### src/rtl/mcdt_rx_demux.sv
// Demultiplexes the merged mcdt stream into three show-ahead channel FIFOs with valid/ready outputs.
// Latency: a word pushed at edge k is visible on its channel after edge k; no bypass of an empty FIFO.
// Backpressure: none upstream; a word for a full channel without a same-cycle pop is dropped and flagged.
// Optional per-channel accepted-word counters are compiled in when MCDT_RX_CNT_EN is defined.
module mcdt_rx_demux #(
    parameter int DEPTH = 32,
    parameter int DW    = 32,
    parameter int MW    = $clog2(DEPTH) + 1
) (
    input  logic          clk_i,
    input  logic          rst_i,
    input  logic [DW-1:0] mcdt_data_i,
    input  logic          mcdt_val_i,
    input  logic [1:0]    mcdt_id_i,
    output logic [DW-1:0] ch0_data_o,
    output logic          ch0_valid_o,
    input  logic          ch0_ready_i,
    output logic [MW-1:0] ch0_margin_o,
    output logic          ch0_ovf_o,
    output logic [DW-1:0] ch1_data_o,
    output logic          ch1_valid_o,
    input  logic          ch1_ready_i,
    output logic [MW-1:0] ch1_margin_o,
    output logic          ch1_ovf_o,
    output logic [DW-1:0] ch2_data_o,
    output logic          ch2_valid_o,
    input  logic          ch2_ready_i,
    output logic [MW-1:0] ch2_margin_o,
    output logic          ch2_ovf_o,
`ifdef MCDT_RX_CNT_EN
    output logic [15:0]   ch0_cnt_o,
    output logic [15:0]   ch1_cnt_o,
    output logic [15:0]   ch2_cnt_o,
`endif
    input  logic          clr_i,
    output logic          id_err_o
);

    localparam int PW = $clog2(DEPTH);
    localparam logic [MW-1:0] FULL_CNT = MW'(DEPTH);

    logic [DW-1:0] mem_q    [3][DEPTH];
    logic [PW-1:0] wr_ptr_q [3];
    logic [PW-1:0] wr_ptr_d [3];
    logic [PW-1:0] rd_ptr_q [3];
    logic [PW-1:0] rd_ptr_d [3];
    logic [MW-1:0] count_q  [3];
    logic [MW-1:0] count_d  [3];
    logic [MW-1:0] margin_q [3];
    logic [MW-1:0] margin_d [3];
    logic [DW-1:0] dout_q   [3];
    logic [DW-1:0] dout_d   [3];
    logic          ovf_q    [3];
    logic          ovf_d    [3];
    logic          rdy      [3];
    logic          sel      [3];
    logic          full     [3];
    logic          push     [3];
    logic          pop      [3];
    logic          drop     [3];
    logic          id_err_q;
    logic          id_err_d;

    assign rdy[0] = ch0_ready_i;
    assign rdy[1] = ch1_ready_i;
    assign rdy[2] = ch2_ready_i;

    // Per-channel push/pop decision, pointer/count update and next head-of-FIFO word.
    always_comb begin
        for (int c = 0; c < 3; c++) begin
            sel[c]      = mcdt_val_i && (mcdt_id_i == 2'(c));
            full[c]     = (count_q[c] == FULL_CNT);
            pop[c]      = (count_q[c] != '0) && rdy[c];
            // A full FIFO still accepts when the head leaves in the same cycle.
            push[c]     = sel[c] && (!full[c] || pop[c]);
            drop[c]     = sel[c] && full[c] && !pop[c];
            wr_ptr_d[c] = wr_ptr_q[c] + PW'(push[c]);
            rd_ptr_d[c] = rd_ptr_q[c] + PW'(pop[c]);
            count_d[c]  = count_q[c] + MW'(push[c]) - MW'(pop[c]);
            margin_d[c] = FULL_CNT - count_d[c];
            dout_d[c]   = dout_q[c];
            // The incoming word becomes the head when nothing else will be left in front of it.
            if (push[c] && ((count_q[c] == '0) || (pop[c] && (count_q[c] == MW'(1))))) begin
                dout_d[c] = mcdt_data_i;
            end else if (pop[c] && (count_q[c] > MW'(1))) begin
                dout_d[c] = mem_q[c][rd_ptr_d[c]];
            end
            // Set wins over a simultaneous clear.
            ovf_d[c] = drop[c] | (ovf_q[c] & ~clr_i);
        end
        id_err_d = (mcdt_val_i && (mcdt_id_i == 2'd3)) | (id_err_q & ~clr_i);
    end

    // FIFO storage; contents need no reset because count gates visibility.
    always_ff @(posedge clk_i) begin
        for (int c = 0; c < 3; c++) begin
            if (push[c]) begin
                mem_q[c][wr_ptr_q[c]] <= mcdt_data_i;
            end
        end
    end

    // Control state, registered outputs and sticky flags.
    always_ff @(posedge clk_i) begin
        if (rst_i) begin
            for (int c = 0; c < 3; c++) begin
                wr_ptr_q[c] <= '0;
                rd_ptr_q[c] <= '0;
                count_q[c]  <= '0;
                margin_q[c] <= FULL_CNT;
                dout_q[c]   <= '0;
                ovf_q[c]    <= 1'b0;
            end
            id_err_q <= 1'b0;
        end else begin
            for (int c = 0; c < 3; c++) begin
                wr_ptr_q[c] <= wr_ptr_d[c];
                rd_ptr_q[c] <= rd_ptr_d[c];
                count_q[c]  <= count_d[c];
                margin_q[c] <= margin_d[c];
                dout_q[c]   <= dout_d[c];
                ovf_q[c]    <= ovf_d[c];
            end
            id_err_q <= id_err_d;
        end
    end

    assign ch0_data_o   = dout_q[0];
    assign ch1_data_o   = dout_q[1];
    assign ch2_data_o   = dout_q[2];
    assign ch0_valid_o  = (count_q[0] != '0);
    assign ch1_valid_o  = (count_q[1] != '0);
    assign ch2_valid_o  = (count_q[2] != '0);
    assign ch0_margin_o = margin_q[0];
    assign ch1_margin_o = margin_q[1];
    assign ch2_margin_o = margin_q[2];
    assign ch0_ovf_o    = ovf_q[0];
    assign ch1_ovf_o    = ovf_q[1];
    assign ch2_ovf_o    = ovf_q[2];
    assign id_err_o     = id_err_q;

`ifdef MCDT_RX_CNT_EN
    logic [15:0] cnt_q [3];
    logic [15:0] cnt_d [3];

    // Accepted-word counters: saturate, skip dropped words, a clear still counts the word of that cycle.
    always_comb begin
        for (int c = 0; c < 3; c++) begin
            if (clr_i) begin
                cnt_d[c] = 16'(push[c]);
            end else if (push[c] && (cnt_q[c] != 16'hFFFF)) begin
                cnt_d[c] = cnt_q[c] + 16'd1;
            end else begin
                cnt_d[c] = cnt_q[c];
            end
        end
    end

    // Counter registers.
    always_ff @(posedge clk_i) begin
        for (int c = 0; c < 3; c++) begin
            if (rst_i) begin
                cnt_q[c] <= '0;
            end else begin
                cnt_q[c] <= cnt_d[c];
            end
        end
    end

    assign ch0_cnt_o = cnt_q[0];
    assign ch1_cnt_o = cnt_q[1];
    assign ch2_cnt_o = cnt_q[2];
`endif

endmodule

### config.mk
export PLATFORM = ihp-sg13g2
export DESIGN_NAME = mcdt_rx_demux
export DESIGN_NICKNAME = d
export VERILOG_FILES = /design/src/rtl/mcdt_rx_demux.sv
export SDC_FILE = /design/constraint.sdc
export NUM_CORES = 2
export LEC_CHECK = 0
export BUFFER_PORTS_ARGS = -buffer_cell sg13g2_buf_1
export CAP_MARGIN = 30
export CORE_MARGIN = 20
export CORE_UTILIZATION = 32
export DETAILED_ROUTE_END_ITERATION = 12
export HOLD_SLACK_MARGIN = 0.08
export MAX_ROUTING_LAYER = Metal4
export PLACE_DENSITY = 0.46
export RECOVER_POWER = 100
export REMOVE_ABC_BUFFERS = 1
export SLEW_MARGIN = 20
export SYNTH_ARGS = -nofsm -noshare
export SYNTH_HDL_FRONTEND = slang
export SYNTH_SLANG_ARGS = --single-unit
### constraint.sdc
create_clock -name clk_i -period 2.4 [get_ports clk_i]
set_clock_uncertainty 0.15 [all_clocks]
set_input_delay 0.24 -clock clk_i [delete_from_list [all_inputs] [get_ports clk_i]]
set_output_delay 0.24 -clock clk_i [all_outputs]
set_load 0.05 [all_outputs]
==> summary.txt <==
Clock network
  – CTS root buffer: buf_16
  – Clk Latency, worst-skew pair: ~0.54 ns
  – H-Tree Depth: 6
  – CTS tree: done
  – CTS Buffer Depth: 4
  – CTS Buf Count: between 400 and 500
  – # clock sinks: 3235
  – Worst-path clk slew: 0.02 ns

Place
  – IO buf count: 161
  – Dpl hpwl: 512200 µm
  – Placed cell area: 0.3125 mm²
  – Gpl congestion: 0.5721
  – Setup WS pre-CTS: -0.6318 ns
  – Placed cell count: 14290

Finish
  – Final Non-Filler Cells: roughly 15000
  – Most common cell after layout, fill and taps aside: mux2_1
  – Share of layout cells above drive strength 1: 11.41%
  – Design Area, Final: 0.3359 mm²
  – Layout Nets: 14920
  – Synth-to-Final Area Change: 21.88%
  – Commonest cells after routing, fill and taps aside: mux2_1 (3284), tiehi (3235), dfrbpq_1 (3234)

Global routing
  – Total track usage: between 10 and 15%
  – Pin count of the biggest net entering global routing: 17
  – Initial antenna violation count: 30
  – First-pass GRT wire length: a little over 900000 µm
  – Number of global-route vias before repair: around 100k
  – Global route total overflow: 0

Worst setup path
  – Max FO, Critical Path: 8
  – Reg-to-reg critical path startpoint: count_q[0][2]
  – Reg-to-reg critical path endpoint: dout_q[0][16]
  – Crit path kind: input pin to flop
  – Required @ worst endpoint: 2.67 ns
  – Crit path DAT: 2.98 ns
  – Worst reg2reg setup slack: -0.09 ns
  – Critical path startpoint category: input pin
  – Setup crit end kind: flop
  – R2R depth: 13

Worst hold path
  – WHS Path Cells: 1
  – Hold endpoint: mem_q[0][1317]
  – Hold_sp: mem_q[0][1317]
  – Hold WC Path Type: flop to flop

Logic synthesis
  – Synth top area share: 57.51%
  – Ys Warns: 8
  – Compound-Gate Fraction of Synth Area: 2.321%
  – Yosys top cell by area: dfrbpq_1
  – Syn Inst Count: roughly 10000
  – Area share of xor/xnor cells in the synthesized design: less than 1%
  – FF+latch count, synth: 3235
  – Area contributors post-synth: dfrbpq_1 (58%), mux2_1 (22%), mux4_1 (10%)
  – Distinct cells, synth: 38
  – Post-synthesis simple-gate area fraction: 2.697%
  – Largest family of logic cells by synthesized area: multiplexers
  – Fraction of the yosys area taken by sequential cells: about 58%
  – Mux cell area share after synthesis: 31.62%
  – Mean Syn Cell Area: roughly 28 µm²
  – Synth Flop Type: dfrbpq_1
  – Post-Synthesis Cell Area: 0.2756 mm²

Route
  – Initial DRC count: 3680
  – Routed WL: 665900 µm
  – Via density: 6.009
  – Metal3 routed WL: 308100 µm
  – Metal4 wire len: 11150 µm
  – Post-route DRC: 0
  – Routed len/inst: roughly 45 µm
  – Vias: roughly 90000
  – Detailed Routing Iterations Pass 1: 5
  – Number of routed nets with antenna violations: 0
  – Wl on Metal2: 346600 µm

STA
  – Max-fanout violation count: 7
  – Max Slew Vio Count: 0
  – RSZ-0062 raised after global routing: true
  – Max Freq: approximately 370 MHz
  – Min Tclk post-route: 2.710 ns
  – Max-slew headroom at the worst pin: between 70% and 80%
  – Setup ws final: -0.3098 ns
  – Fin. Hold Viols: 0
  – Worst Max-Slew Pin Slew: 0.6624 ns
  – Fin crit share: 112.9%
  – Final Setup Violations: 892

Pwr
  – Peak VDD IR: 15.45 mV
  – LEAKAGE: 34.86 µW
  – Pwr Density: 501.2 mW/mm²

Floorplanning
  – Die Span X: 968.0 µm
  – Core Region: 0.8558 mm²
  – Ports: 162
  – N_taps: 0
  – Vert. Die Dim: 968.0 µm
  – Rows: 244
  – Initial core utilization: between 30% and 40%
  – Die Footprint: between 0.9 and 1 mm²

Outcome
  – Failing checks: fanout limit, setup timing
  – Status: finished with violations

Run
  – Max Cap Viol: 0
-- metal layers --
| layer | up-vias | GRT usage (%) | part of all wire (%) |
|---|---|---|---|
| Metal4 | 0 | 0.2778 | 1.7 |
| Metal1 | 46620 | - | - |
| Metal2 | 42290 | 20.47 | 52 |
| Metal3 | 857 | 15.09 | 46 |
| Metal5 | - | - | 0 |
-- power by group --
group	internal (µW)	switching [µW]	total (µW)
clock	31200	17000	48200
sequential	75800	1140	77000
combinational	25200	17900	43200
-- synthesized netlist by cell type, types with 8 or more instances --
cell type  number
mux2_1       3284
dfrbpq_1     3235
mux4_1        723
buf_1         476
buf_4         360
nor2_1        273
a22oi_1       239
buf_2         218
nand2_1       182
buf_8         151
o21ai_1       144
nand3_1       127
a21oi_1        94
a221oi_1       73
nor3_1         54
nand2b_1       52
xnor2_1        40
a21o_1         38
inv_1          38
nor2b_1        33
nor4_2         27
and2_1         23
buf_16         19
xor2_1         17
nor4_1         16
or2_1          16
and3_1         11
nand4_1        10
nand3b_1        8
nor2_2          8
-- stage by stage --
step | hold WS [ns] | total power (µW) | TNS (ns) | util, %
CTS | 0.09319 | 168100 | -0.04537 | 39.41
global route | 0.08486 | 173400 | -83.11 | 39.25
finish | 0.1635 | 168400 | -84.22 | 39.25
global placement | 0.1414 | 119100 | -428.99 | 36.50
detailed placement | 0.1558 | 119200 | -413.72 | 36.52
floorplan | 0.1284 | 98070 | -1400.23 | -
-- worst max-delay path, stage by stage --
cell,delay [ns]
buf_1,0.15
dlygate4sd3_1,0.50
nand2b_1,0.27
nor2_1,0.30
nand2b_1,0.13
nor2_1,0.13
nand2b_1,0.08
buf_1,0.21
nor2_1,0.17
buf_1,0.35
buf_4,0.25
mux2_1,0.18
-- flip-flops by register name, indices dropped and copies added (netlist names) --
name      cells
count_q      18
dout_q       96
id_err_o      1
margin_q     15
mem_q      3072
ovf_q         3
rd_ptr_q     15
wr_ptr_q     15
-- layout make-up --
| type | instances | area [µm²] |
|---|---|---|
| fillers | 50030 | 519900 |
| flip-flops and latches | 3235 | 158500 |
| repair buffers | 2385 | 28310 |
| tie cells | 3235 | 23480 |
| clock buffers | 517 | 23450 |
| multi-input cells | 5512 | 101900 |
| diodes | 11 | 59.88 |
| clock inverters | 3 | 19.96 |
| inverters | 40 | 221.4 |
-- repair_timing --
item,in CTS,in global routing
hold buffers,45,0
gates resized for setup,55,109
pin swaps,36,82
hold endpoints to repair,728,0
setup endpoints to repair,75,138
setup buffers,23,53
cloned,0,0
-- worst max-delay path by stage --
stage / slack [ns] / from / cells past startpoint / endpoint
2_1_floorplan: -12.17 / count_q[0][0] / 8 / dout_q[0][25]
3_3_place_gp: -0.63 / mcdt_id_i[0] / 13 / margin_q[0][15]
3_5_place_dp: -0.63 / mcdt_id_i[1] / 12 / margin_q[0][15]
4_1_cts: -0.03 / count_q[0][17] / 14 / dout_q[0][65]
5_1_grt: -0.17 / count_q[0][17] / 13 / dout_q[0][65]
6_report: -0.31 / mcdt_id_i[0] / 12 / mem_q[0][231]
-- cells by family after synthesis --
logic type,count (synthesis)
and+or+nand+nor,853
other,1
muxes,4007
xor gates and xnor gates,57
AOI/OAI and AO/OA,595
DFF,3235
buffers and inverters,1264
Power figures use the tool's default switching activity.
